File: src/rtl/imem_boot_loader.sv
// Boot loader: receives a length-framed, XOR-checksummed program image over a
// valid/ready byte stream, writes the payload into instruction memory and holds
// the core in reset until the image has been verified.
module imem_boot_loader #(
  parameter int unsigned ADDR_W    = 8,
  parameter int unsigned MEM_BYTES = 256
) (
  input  logic              clk,
  input  logic              reset,
  input  logic [7:0]        s_data,
  input  logic              s_valid,
  output logic              s_ready,
  input  logic              restart,
  output logic              mem_we,
  output logic [ADDR_W-1:0] mem_addr,
  output logic [7:0]        mem_data,
  output logic              core_reset,
  output logic              done,
  output logic              error
);

  localparam logic [2:0] StLenHi = 3'd0;
  localparam logic [2:0] StLenLo = 3'd1;
  localparam logic [2:0] StLoad  = 3'd2;
  localparam logic [2:0] StCsum  = 3'd3;
  localparam logic [2:0] StDone  = 3'd4;
  localparam logic [2:0] StErr   = 3'd5;

  localparam logic [15:0] MaxLen = 16'(MEM_BYTES);

  logic [2:0]        state_q, state_d;
  logic [7:0]        len_hi_q, len_hi_d;
  logic [15:0]       len_q, len_d;
  logic [15:0]       count_q, count_d;
  logic [7:0]        csum_q, csum_d;
  logic              mem_we_q, mem_we_d;
  logic [ADDR_W-1:0] mem_addr_q, mem_addr_d;
  logic [7:0]        mem_data_q, mem_data_d;

  logic              accept;
  logic [15:0]       len_rx;
  logic [15:0]       count_inc;

  // Handshake and status outputs are pure functions of the state.
  always_comb begin
    s_ready    = (state_q == StLenHi) || (state_q == StLenLo) ||
                 (state_q == StLoad)  || (state_q == StCsum);
    done       = (state_q == StDone);
    error      = (state_q == StErr);
    core_reset = ~done;
    mem_we     = mem_we_q;
    mem_addr   = mem_addr_q;
    mem_data   = mem_data_q;
  end

  assign accept    = s_valid & s_ready;
  assign len_rx    = {len_hi_q, s_data};
  assign count_inc = count_q + 16'd1;

  // Next-state logic for the frame parser and the registered write port.
  always_comb begin
    state_d    = state_q;
    len_hi_d   = len_hi_q;
    len_d      = len_q;
    count_d    = count_q;
    csum_d     = csum_q;
    mem_we_d   = 1'b0;
    mem_addr_d = mem_addr_q;
    mem_data_d = mem_data_q;
    case (state_q)
      StLenHi: begin
        if (accept) begin
          len_hi_d = s_data;
          state_d  = StLenLo;
        end
      end
      StLenLo: begin
        if (accept) begin
          len_d = len_rx;
          // Oversize is rejected here so the address can never wrap in StLoad.
          if (len_rx > MaxLen)        state_d = StErr;
          else if (len_rx == 16'd0)   state_d = StCsum;
          else                        state_d = StLoad;
        end
      end
      StLoad: begin
        if (accept) begin
          mem_we_d   = 1'b1;
          mem_addr_d = count_q[ADDR_W-1:0];
          mem_data_d = s_data;
          csum_d     = csum_q ^ s_data;
          count_d    = count_inc;
          if (count_inc == len_q) state_d = StCsum;
        end
      end
      StCsum: begin
        if (accept) state_d = (s_data == csum_q) ? StDone : StErr;
      end
      StDone, StErr: begin
        if (restart) begin
          state_d  = StLenHi;
          len_hi_d = 8'd0;
          len_d    = 16'd0;
          count_d  = 16'd0;
          csum_d   = 8'd0;
        end
      end
      default: state_d = StLenHi;
    endcase
  end

  // State registers with asynchronous active-low reset.
  always_ff @(posedge clk or negedge reset) begin
    if (!reset) begin
      state_q    <= StLenHi;
      len_hi_q   <= 8'd0;
      len_q      <= 16'd0;
      count_q    <= 16'd0;
      csum_q     <= 8'd0;
      mem_we_q   <= 1'b0;
      mem_addr_q <= '0;
      mem_data_q <= 8'd0;
    end else begin
      state_q    <= state_d;
      len_hi_q   <= len_hi_d;
      len_q      <= len_d;
      count_q    <= count_d;
      csum_q     <= csum_d;
      mem_we_q   <= mem_we_d;
      mem_addr_q <= mem_addr_d;
      mem_data_q <= mem_data_d;
    end
  end

endmodule

File: config.mk
export PLATFORM = asap7
export DESIGN_NAME = imem_boot_loader
export DESIGN_NICKNAME = d
export VERILOG_FILES = /design/src/rtl/imem_boot_loader.sv
export SDC_FILE = /design/constraint.sdc
export NUM_CORES = 1
export LEC_CHECK = 0
export BUFFER_PORTS_ARGS = -buffer_cell BUFx4_ASAP7_75t_R
export CAP_MARGIN = 20
export CORE_ASPECT_RATIO = 0.5
export CORE_MARGIN = 1
export CORE_UTILIZATION = 60
export CORNER = TC
export CTS_CLUSTER_SIZE = 14
export DETAILED_ROUTE_END_ITERATION = 10
export MAX_ROUTING_LAYER = M5
export PLACE_DENSITY = 0.82
export SLEW_MARGIN = 40
export SYNTH_ARGS = -nofsm -noshare
export SYNTH_HDL_FRONTEND = slang
export SYNTH_SLANG_ARGS = --single-unit
File: constraint.sdc
# times in ps, capacitances in fF
create_clock -name clk -period 420 [get_ports clk]
set_input_delay 21 -clock clk [delete_from_list [all_inputs] [get_ports clk]]
set_output_delay 21 -clock clk [all_outputs]
set_load 2 [all_outputs]
==> results of run 1 <==
==> routing by layer <==
metal  up-vias  GRT usage [%]  part of all wire, %
M1        1420              -                    -
M2        2054           23.7                   38
M3         271           18.7                   48
M4          27           2.56                   11
M5           0           2.45                  2.3
M6           0              -                    0
M7           -              -                    0
==> critical path: stages (launching register included) <==
cell and delay (ps):
DFFASRHQNx1 62, OR4x2 75, OR3x1 52, OR4x1 57, OR2x2 36, XNOR2x2 28
OR4x1 35, OAI21x1 14
==> cells by family (layout without fill, tap and decap cells) <==
| kind of cell | Yosys count | after routing | share of synthesized area, % |
|---|---|---|---|
| AO/OA/AOI/OAI | 105 | 105 | 20.2 |
| XOR/XNOR | 27 | 27 | 7.98 |
| buffers and inverters | 63 | 119 | 6.40 |
| flip-flops | 68 | 68 | 47.3 |
| other | 1 | 68 | 0.0803 |
| AND/OR/NAND/NOR | 106 | 106 | 17.9 |
==> cells in the mapped netlist (all sizes together) <==
cell,number,share of area (%)
AO22,8,1.9
OR3,20,3.2
NAND3,2,0.59
OAI21,17,3.6
XNOR2,19,5.6
OA21,20,3.7
NAND2,17,2.7
AND3,15,2.4
OA22,1,0.27
DFFASRHQN,68,47
XOR2,8,2.4
OR4,14,2.7
AO21,41,6.6
TIEHI,1,0.080
AND2,17,2.7
AOI21,8,1.7
AO33,1,0.27
BUF,17,2.7
OR2,3,0.54
OA211,1,0.21
INV,46,3.7
OAI22,3,0.80
NOR2,14,2.2
OR5,1,0.21
AO32,5,1.1
AND4,3,0.56
==> power groups by stage <==
stage          combinational, W  sequential, W  clock [W]
2_1_floorplan          0.000334       0.000315          0
3_3_place_gp           0.000397       0.000328          0
3_5_place_dp           0.000405       0.000331          0
4_1_cts                0.000408       0.000326   0.000125
5_1_grt                0.000428       0.000332   0.000131
6_report               0.000411       0.000327   0.000124
==> timing repair <==
| action | CTS | global route |
|---|---|---|
| hold buffers | 11 | 3 |
| hold endpoints to repair | 77 | 36 |
| endpoints found under the setup margin | 0 | 0 |
| resized for setup | 0 | 0 |
==> metrics by stage <==
stage / utilization [%] / instances / worst slack (ps)
after floorplan: - / 437 / 52.6
after global placement: 70.8 / 509 / 51.8
after detailed placement: 70.8 / 509 / 41.6
after CTS: 73.6 / 536 / 42.7
after global routing: 74.5 / 541 / 33.5
final: 74.5 / 541 / 39.7
==> worst min-delay path by stage <==
stage                   start                      end  cells after the start
floorplan               reset   count_q[0]$_DFFE_PN0P_                      0
global placement      restart   state_q[2]$_DFFE_PN0P_                      2
detailed placement    restart   state_q[2]$_DFFE_PN0P_                      2
CTS                     reset  mem_data[0]$_DFFE_PN0P_                      2
global route        s_data[2]  len_hi_q[2]$_DFFE_PN0P_                      3
finish              s_data[2]  len_hi_q[2]$_DFFE_PN0P_                      3
==> cell type report <==
cell class	instances	area (sq um)	share of cell area (%)
Sequential cell	68	25.8	39.8
Multi-Input combinational cell	238	25.1	38.9
Timing Repair Buffer	57	5.83	9.02
Tie cell	68	2.97	4.60
Inverter	46	2.01	3.11
Clock buffer	15	1.49	2.30
Tap cell	48	1.40	2.16
Clock inverter	1	0.0729	0.113
==> state kept, by name, indices dropped and copies added (netlist names) <==
| signal | flops |
|---|---|
| count_q | 16 |
| csum_q | 8 |
| len_hi_q | 8 |
| len_q | 16 |
| mem_addr | 8 |
| mem_data | 8 |
| mem_we | 1 |
| state_q | 3 |
==> summary.md, run 1 <==
| Metric | Value |
|---|---|
| CTS buffer count | `9` |
| Combinational share of power | `47.7%` |
| Crit Path Max Fanout | `14` |
| Number of global-route vias before repair | `~3500` |
| Final Cell Area | `between 60 and 70 sq um` |
| M4 wire len | `between 100 and 150 microns` |
| Final setup fails | `0` |
| CTS clk-pin slew, worst paths | `22 ps` |
| CTS max path bufs | `2` |
| Overall power | `around 0.00086 W` |
| Max Cap Violations | `0` |
| GPL Wtd Cong | `about 0.61` |
| Reg2Reg Depth | `7` |
| Critical path endpoint | `state_q[0]$_DFFE_PN0P_` |
| Routed WL | `just over 1 mm` |
| CTS tree | `done` |
| RSZ-0062 raised after global routing | `false` |
| Worst endpoint required time | `approximately 460 ps` |
| GRT overflow | `0` |
| VDD IR-drop max | `roughly 3200 uV` |
| Residual DRC count | `0` |
| Pint | `between 0.0005 and 0.0006 W` |
| Area grow syn2layout | `18.8%` |
| Nets | `500` |
| CP endpoint kind | `flip-flop` |
| Rows | `24` |
| Worst Setup Start Kind | `flip-flop` |
| Vias per cell | `roughly 7` |
| Seq/Total Area, Yosys | `between 40% and 50%` |
| Actual slew at the worst max-slew pin | `approximately 130 ps` |
| Fmax | `2.63 GHz` |
| Post-Syn Area per Cell | `0.147 sq um` |
| Status | `finished clean` |
| Skew final | `3.89 ps` |
| Post-route minimum period | `around 380 ps` |
| Share of layout cells above drive strength 1 | `29.4%` |
| Clock Power Share | `14.4%` |
| First-pass GRT wire length | `~1.7 mm` |
| H-Tree Depth | `3` |
| Static Leak | `around 47 nW` |
| ANT cells | `0` |
| Yosys warns | `1` |
| Critical Path AT | `between 400 and 500 ps` |
| Die Y-Extent | `between 8 and 9 microns` |
| CP startpoint | `count_q[3]$_DFFE_PN0P_` |
| Period utilisation layout | `about 90%` |
| Post-synthesis cell type count | `32` |
| WL M2 | `a little under 400 microns` |
| Dpl cell area | `between 60 and 70 sq um` |
| M3 wire len | `496 microns` |
| Detailed-route via count | `between 3000 and 4000` |
| Cells after Synth | `370` |
| Hold Violations, Final | `0` |
| WHS | `~9.5 ps` |
| Clk Tree Root Cell | `BUFx4` |
| Relative slew slack | `59.2%` |
| End of the worst register-to-register path | `state_q[0]$_DFFE_PN0P_` |
| DR WL/cell | `around 1.9 microns` |
| Most frequent cells in the layout | `68 x DFFASRHQNx1, 68 x TIEHIx1, 46 x INVx1` |
| P per Cell Area | `13300 mW/mm^2` |
| Filler cells | `430` |
| Sw Ratio | `a little over a third` |
| Reg-to-reg critical path startpoint | `count_q[3]$_DFFE_PN0P_` |
| Post-DP HPWL | `~750 microns` |
| Psw | `approximately 0.00031 W` |
| Antenna viol nets, final | `0` |
| Die footprint | `135 sq um` |
| Detailed Route Iter0 Violations | `between 80 and 90` |
| Slew Limit Fails | `0` |
| Largest net degree at the start of global routing | `69` |
| Tightest Hold Check Type | `in -> reg` |
| Io pins | `33` |
| Crit path kind | `reg -> reg` |
| Initial Util | `between 60% and 70%` |
| Clk sinks | `68` |
| IO Port Bufs | `32` |
| Core area | `around 87 sq um` |
| Sequential share of power | `roughly 38%` |
| Worst skew pair latency | `between 60 and 70 ps` |
| Synth Cell Area | `54.4 sq um` |
| Postcts setup bufs | `0` |
| Register bit total from synthesis | `68` |
| GRT Total Usage | `about 13%` |
| Die width | `approximately 15 microns` |
| Reg2Reg Setup Slack | `about 40 ps` |
| Initial DRT Pass Iterations | `4` |
| Fin Setup TNS | `0 ps` |
Power figures use the tool's default switching activity.
==> run 2: changes to the inputs <==
Settings changed: CORE_UTILIZATION 60 to 45, PLACE_DENSITY 0.82 to not set.
==> summary.md, run 2 (synthesis gave the netlist of run 1 again) <==
| Metric | Value |
|---|---|
| Filler cells | `629 (was 430)` |
| Critical Path AT | `427 ps (was 423 ps)` |
| Rows | `28 (was 24)` |
| Post-route minimum period | `384 ps (was 380 ps)` |
| CP top delay family | `simple AND/OR/NAND/NOR gates (unchanged)` |
| Most used cell, CP | `OR4x1 (unchanged)` |
| CTS tree | `done (unchanged)` |
| Initial DRT Pass Iterations | `4 (unchanged)` |
| Worst Setup Start Kind | `flip-flop (unchanged)` |
| CP peak stage delay | `74 ps (was 75 ps)` |
| ANT cells | `0 (unchanged)` |
| Final setup fails | `0 (unchanged)` |
| P per Cell Area | `13700 mW/mm^2 (was 13300 mW/mm^2)` |
| Die width | `17.6 microns (was 15.5 microns)` |
| End of the worst register-to-register path | `state_q[0]$_DFFE_PN0P_ (unchanged)` |
| Actual slew at the worst max-slew pin | `116 ps (was 131 ps)` |
| Initial Util | `46.5% (was 62.7%)` |
| Leading registers by flop count | `count_q: 16 flops, len_q: 16 flops (unchanged)` |
| M4 wire len | `96 microns (was 116 microns)` |
| Postcts setup bufs | `0 (unchanged)` |
| Critical path endpoint | `state_q[0]$_DFFE_PN0P_ (unchanged)` |
| Tightest Hold Check Type | `in -> async (was in -> reg)` |
| Fin util | `55.7% (was 74.5%)` |
| First-pass GRT wire length | `1.74 mm (was 1.69 mm)` |
| Vias per cell | `6.83 (was 6.97)` |
| CP startpoint | `count_q[2]$_DFFE_PN0P_ (was count_q[3]$_DFFE_PN0P_)` |
| Area grow syn2layout | `20.0% (was 18.8%)` |
| Detailed Route Iter0 Violations | `76 (was 84)` |
| CTS max path bufs | `2 (unchanged)` |
| Static Leak | `47.6 nW (was 46.8 nW)` |
| CP endpoint kind | `flip-flop (unchanged)` |
| Status | `finished clean (unchanged)` |
| Fin Setup TNS | `0 ps (unchanged)` |
| DR WL/cell | `1.93 microns (was 1.89 microns)` |
| Detailed-route via count | `3744 (was 3772)` |
| Die Y-Extent | `9.78 microns (was 8.74 microns)` |
| VDD IR-drop max | `3370 uV (was 3160 uV)` |
| Residual DRC count | `0 (unchanged)` |
| Period utilisation layout | `91.4% (was 90.6%)` |
| Clk sinks | `68 (unchanged)` |
| Die footprint | `172 sq um (was 135 sq um)` |
| Worst skew pair latency | `63 ps (was 62 ps)` |
| Number of global-route vias before repair | `3434 (was 3478)` |
| Routed WL | `1.06 mm (was 1.02 mm)` |
| Crit Path Max Fanout | `14 (unchanged)` |
| GRT overflow | `0 (unchanged)` |
| CTS clk-pin slew, worst paths | `22 ps (about the same)` |
| Core area | `117 sq um (was 86.8 sq um)` |
| Slew Limit Fails | `0 (unchanged)` |
| Reg2Reg Depth | `7 (unchanged)` |
| Hold Violations, Final | `0 (unchanged)` |
| Critical path's slowest cell | `OR4x2 (unchanged)` |
| Antenna viol nets, final | `0 (unchanged)` |
| Clk Tree Root Cell | `BUFx4 (unchanged)` |
| Top sig layer | `M5 (unchanged)` |
| IO Port Bufs | `32 (unchanged)` |
| CTS buffer count | `9 (unchanged)` |
| M3 wire len | `487 microns (was 496 microns)` |
| Reg-to-reg critical path startpoint | `count_q[2]$_DFFE_PN0P_ (was count_q[3]$_DFFE_PN0P_)` |
| Crit path kind | `reg -> reg (unchanged)` |
| Worst path cell trace | `OR4x2, OR3x1, OR4x1, OR2x2, XNOR2x2, OR4x1, OAI21x1 (unchanged)` |
| Share of layout cells above drive strength 1 | `29.3% (was 29.4%)` |
| GPL Wtd Cong | `0.646 (was 0.614)` |
| Worst endpoint required time | `463 ps (about the same)` |
| Relative slew slack | `63.9% (was 59.2%)` |
| Critical Path Stages | `7 (unchanged)` |
| H-Tree Depth | `3 (unchanged)` |
| Most frequent cells in the layout | `68 x DFFASRHQNx1, 68 x TIEHIx1, 46 x INVx1 (unchanged)` |
| CP Buf/Inv Count | `0 (unchanged)` |
| PnR worst setup slack | `36.3 ps (was 39.7 ps)` |
| Max Cap Violations | `0 (unchanged)` |
| RSZ-0062 raised after global routing | `false (unchanged)` |
| WL M2 | `457 microns (was 386 microns)` |
| Dpl ws | `40.5 ps (was 41.6 ps)` |
| Nets | `499 (was 500)` |
| Fmax | `2.61 GHz (was 2.63 GHz)` |
| GRT Total Usage | `10.3% (was 12.6%)` |
| Largest net degree at the start of global routing | `69 (unchanged)` |
| Skew final | `4.58 ps (was 3.89 ps)` |
| Io pins | `33 (unchanged)` |
| Post-DP HPWL | `775 microns (was 749 microns)` |
| Reg2Reg Setup Slack | `36 ps (was 40 ps)` |
==> run 2: cell count changes in the layout (fill, tap and decap cells not counted) <==
cell     change
BUFx12f      +1
BUFx16f      -1
BUFx10       +4
BUFx2        -5
==> run 2: per-layer routing <==
layer  vias to the layer above  track usage, %
M6                           0               -
M5                           0            1.75
M4                          21            2.67
M7                           -               -
M2                        2095            20.4
M3                         210            14.3
M1                        1418               -
==> run 2: worst min path at each step <==
stage | to | cells after the start
5_1_grt | count_q[4]$_DFFE_PN0P_ | 4
3_3_place_gp | state_q[2]$_DFFE_PN0P_ | 2
6_report | count_q[7]$_DFFE_PN0P_ | 4
3_5_place_dp | state_q[2]$_DFFE_PN0P_ | 2
4_1_cts | mem_addr[7]$_DFFE_PN0P_ | 2
2_1_floorplan | count_q[0]$_DFFE_PN0P_ | 0
==> run 2: cell type report <==
type	count	area [sq um]	share of cell area, %
clock buffer	15	2.01	3.08
clock inverter	1	0.0729	0.112
inverter	46	2.01	3.08
multi-input combinational	238	25.1	38.5
sequential	68	25.8	39.5
tap	56	1.63	2.50
tie	68	2.97	4.55
timing repair buffer	56	5.70	8.73
==> run 2: metrics by stage <==
stage | cell area [sq um] | hold slack, ps | total power [W] | std cells
2_1_floorplan | 57.4 | -0.163 | 0.000649 | 437
3_3_place_gp | 61.7 | 46.0 | 0.000731 | 517
3_5_place_dp | 61.7 | 46.2 | 0.000738 | 517
4_1_cts | 64.6 | 4.87 | 0.000896 | 544
5_1_grt | 65.3 | 4.31 | 0.000929 | 548
6_report | 65.3 | 7.04 | 0.000894 | 548
==> run 2: what timing repair did <==
item                                   4_1_cts  5_1_grt
gates resized for setup                      0        0
setup endpoints to repair                    0        0
hold buffers                                11        2
endpoints found under the hold margin       77       16
==> run 2: power breakdown <==
| part | switching, W | total, W | internal [W] | leakage [nW] |
|---|---|---|---|---|
| Combinational | 0.000188 | 0.000410 | 0.000222 | 34.1 |
| Sequential | 0.0000622 | 0.000326 | 0.000264 | 10.7 |
| Clock | 0.0000667 | 0.000158 | 0.0000912 | 2.75 |
==> run 2: tightest hold or removal path, stage by stage <==
cell and delay (ps):
BUFx2 13, BUFx2 16, BUFx2 16, BUFx4 36
==> run 3: changes to the inputs <==
Settings changed: ABC_AREA set to 1.
==> summary.md, run 3 <==
| Metric | Value |
|---|---|
| WHS | `4.27 ps (was 7.04 ps)` |
| CTS buffer count | `9 (unchanged)` |
| PnR worst setup slack | `52.0 ps (was 36.3 ps)` |
| Ys flop type | `DFFASRHQNx1 (unchanged)` |
| Slew Limit Fails | `0 (unchanged)` |
| CP top delay family | `simple AND/OR/NAND/NOR gates (unchanged)` |
| Post-DP HPWL | `835 microns (was 775 microns)` |
| Worst skew pair latency | `64 ps (was 63 ps)` |
| Fmax | `2.72 GHz (was 2.61 GHz)` |
| Area grow syn2layout | `17.5% (was 20.0%)` |
| Clk Tree Root Cell | `BUFx4 (unchanged)` |
| Gates resized, CTS repair | `0 (unchanged)` |
| Core area | `126 sq um (was 117 sq um)` |
| Nets | `550 (was 499)` |
| Initial DRT Pass Iterations | `3 (was 4)` |
| First-pass GRT wire length | `1.88 mm (was 1.74 mm)` |
| Cells after Synth | `428 (was 370)` |
| Most instantiated cells after synthesis | `82 x INVx1, 68 x DFFASRHQNx1, 48 x NOR2x1, 26 x OAI21x1, 23 x AO32x1 (was 68 x DFFASRHQNx1, 46 x INVx1, 41 x AO21x1, 20 x OA21x2, 19 x OR3x1)` |
| Residual DRC count | `0 (unchanged)` |
| Actual slew at the worst max-slew pin | `150 ps (was 116 ps)` |
| WHS Path Cells | `3` |
| Critical path's slowest cell | `DFFASRHQNx1 (was OR4x2)` |
| Leading registers by flop count | `count_q: 16 flops, len_q: 16 flops (unchanged)` |
| Skew final | `4.13 ps (was 4.58 ps)` |
| Critical Path AT | `414 ps (was 427 ps)` |
| CP Buf/Inv Count | `0 (unchanged)` |
| Reg2Reg Depth | `10 (was 7)` |
| Crit Path Max Fanout | `7 (was 14)` |
| Initial Util | `46.9% (was 46.5%)` |
| Rows | `29 (was 28)` |
| Reg2Reg Setup Slack | `52 ps (was 36 ps)` |
| Yosys warns | `1 (unchanged)` |
| Largest net degree at the start of global routing | `69 (unchanged)` |
| Clk sinks | `68 (unchanged)` |
| Number of global-route vias before repair | `3663 (was 3434)` |
| Detailed-route via count | `4056 (was 3744)` |
| Synth Cell Area | `59.2 sq um (was 54.4 sq um)` |
| Critical Path Stages | `10 (was 7)` |
| Multi-input logic area | `28.1 sq um (was 25.1 sq um)` |
| Register bit total from synthesis | `68 (unchanged)` |
| Worst path cell trace | `NOR2x2, NAND2x2, NOR2x2, XOR2x2, XNOR2x2, NAND2x1, NOR2x1, AOI21x1, OAI21x1, NAND2x2 (was OR4x2, OR3x1, OR4x1, OR2x2, XNOR2x2, OR4x1, OAI21x1)` |
| Final setup fails | `0 (unchanged)` |
| Crit path kind | `reg -> reg (unchanged)` |
| Dpl ws | `53.6 ps (was 40.5 ps)` |
| H-Tree Depth | `3 (unchanged)` |
| Status | `finished clean (unchanged)` |
| Worst endpoint required time | `466 ps (was 463 ps)` |
| Fin Setup TNS | `0 ps (unchanged)` |
| Top post-synthesis cells by area | `DFFASRHQNx1 44%, NOR2x1 7.1%, INVx1 6.1% (was DFFASRHQNx1 47%, AO21x1 6.6%, XNOR2x2 5.3%)` |
| GRT overflow | `0 (unchanged)` |
| Die width | `18.2 microns (was 17.6 microns)` |
| CP endpoint kind | `flip-flop (unchanged)` |
| Most frequent cell after synthesis | `INVx1 (was DFFASRHQNx1)` |
| Hold Violations, Final | `0 (unchanged)` |
| Overall power | `0.000863 W (was 0.000894 W)` |
| Io pins | `33 (unchanged)` |
| Die Y-Extent | `10.1 microns (was 9.78 microns)` |
| Vias per cell | `6.75 (was 6.83)` |
| Most frequent cells in the layout | `82 x INVx1, 68 x DFFASRHQNx1, 68 x TIEHIx1 (was 68 x DFFASRHQNx1, 68 x TIEHIx1, 46 x INVx1)` |
| Antenna viol nets, final | `0 (unchanged)` |
| Filler cells | `739 (was 629)` |
| Area share of the largest cell type after synthesis | `43.5% (was 47.3%)` |
| CP peak stage delay | `90 ps (was 74 ps)` |
| CTS clk-pin slew, worst paths | `24 ps (was 22 ps)` |
| Post-synthesis cell type count | `30 (was 32)` |
| Tightest Hold Check Type | `in -> reg (was in -> async)` |
| Worst Setup Start Kind | `flip-flop (unchanged)` |
| Cell taking the most area after synthesis | `DFFASRHQNx1 (unchanged)` |
| Final Cell Area | `69.6 sq um (was 65.3 sq um)` |
| Relative slew slack | `53.0% (was 63.9%)` |
| Post-route minimum period | `368 ps (was 384 ps)` |
| Post-Syn Area per Cell | `0.138 sq um (was 0.147 sq um)` |
| VDD IR-drop max | `3080 uV (was 3370 uV)` |
| Routed WL | `1.18 mm (was 1.06 mm)` |
| IO Port Bufs | `32 (unchanged)` |
| Period utilisation layout | `87.6% (was 91.4%)` |
| Synth async-reset ratio | `100% (unchanged)` |
| P per Cell Area | `12400 mW/mm^2 (was 13700 mW/mm^2)` |
| Dpl cell area | `66.1 sq um (was 61.7 sq um)` |
| RSZ-0062 raised after global routing | `false (unchanged)` |
| Register Area | `25.8 sq um (unchanged)` |
| Seq/Total Area, Yosys | `43.5% (was 47.3%)` |
| CTS tree | `done (unchanged)` |
| CTS max path bufs | `2 (unchanged)` |
| DR WL/cell | `1.96 microns (was 1.93 microns)` |
| Share of layout cells above drive strength 1 | `21.0% (was 29.3%)` |
| Most common cell after layout, fill and taps aside | `INVx1` |
| Static Leak | `46.8 nW (was 47.6 nW)` |
| Die footprint | `184 sq um (was 172 sq um)` |
| GRT Total Usage | `10.8% (was 10.3%)` |
| ANT cells | `0 (unchanged)` |
| GPL Wtd Cong | `0.630 (was 0.646)` |
| Max Cap Violations | `0 (unchanged)` |
| Detailed Route Iter0 Violations | `100 (was 76)` |
run 3: kinds of logic (layout without fill, tap and decap cells):
logic type / Yosys count / in the layout / synth area share [%]
AO/OA/AOI/OAI: 94 / 94 / 17.7
XOR/XNOR: 22 / 22 / 6.05
buffers and inverters: 105 / 153 / 8.96
flip-flops: 68 / 68 / 43.5
other: 1 / 68 / 0.0738
AND/OR/NAND/NOR: 138 / 138 / 23.7
run 3: path summary, 6_finish.rpt:
kind	start	end
max in group asynchronous	reset	count_q[3]$_DFFE_PN0P_
worst max-delay path	count_q[0]$_DFFE_PN0P_	state_q[0]$_DFFE_PN0P_
worst max register to register	count_q[0]$_DFFE_PN0P_	state_q[0]$_DFFE_PN0P_
worst min-delay path	s_data[4]	mem_data[4]$_DFFE_PN0P_
min in group asynchronous	reset	csum_q[1]$_DFFE_PN0P_
worst min register to register	len_q[9]$_DFFE_PN0P_	len_q[9]$_DFFE_PN0P_
run 3: routing by layer:
layer	up-vias	track usage, %	wire, microns
M1	1534	-	-
M7	-	-	0
M2	2251	21.8	536
M4	25	3.06	116
M6	0	-	0
M3	246	14.3	503
M5	0	1.54	19
run 3: area by class of cell:
class | instances | area share, %
tie | 68 | 4.27
timing repair buffer | 49 | 7.33
tap | 58 | 2.43
multi-input combinational | 254 | 40.4
sequential | 68 | 37.0
clock buffer | 13 | 2.45
clock inverter | 3 | 0.419
inverter | 88 | 5.68
run 3: worst reg2reg max path, stage delays in order, from the launching register on:
cell	delay (ps)
DFFASRHQNx1	90
NOR2x2	46
NAND2x2	37
NOR2x2	26
XOR2x2	40
XNOR2x2	39
NAND2x1	16
NOR2x1	13
AOI21x1	14
OAI21x1	16
NAND2x2	16
run 3: per-stage QoR:
stage          utilization (%)  instances
5_1_grt                   55.1        601
3_5_place_dp              52.3        571
3_3_place_gp              52.3        571
2_1_floorplan                -        495
6_report                  55.1        601
4_1_cts                   54.4        596
run 3: timing repair:
action                                 4_1_cts  5_1_grt
setup buffers                                0        0
hold buffers                                 9        3
endpoints found under the hold margin       90       23
run 3: where the power goes:
part / leakage (nW) / total [W] / switching (W) / internal [W]
clock: 2.59 / 0.000156 / 0.0000755 / 0.0000801
sequential: 10.7 / 0.000314 / 0.0000651 / 0.000249
combinational: 33.6 / 0.000393 / 0.000208 / 0.000185
total: 46.8 / 0.000863 / 0.000349 / 0.000515
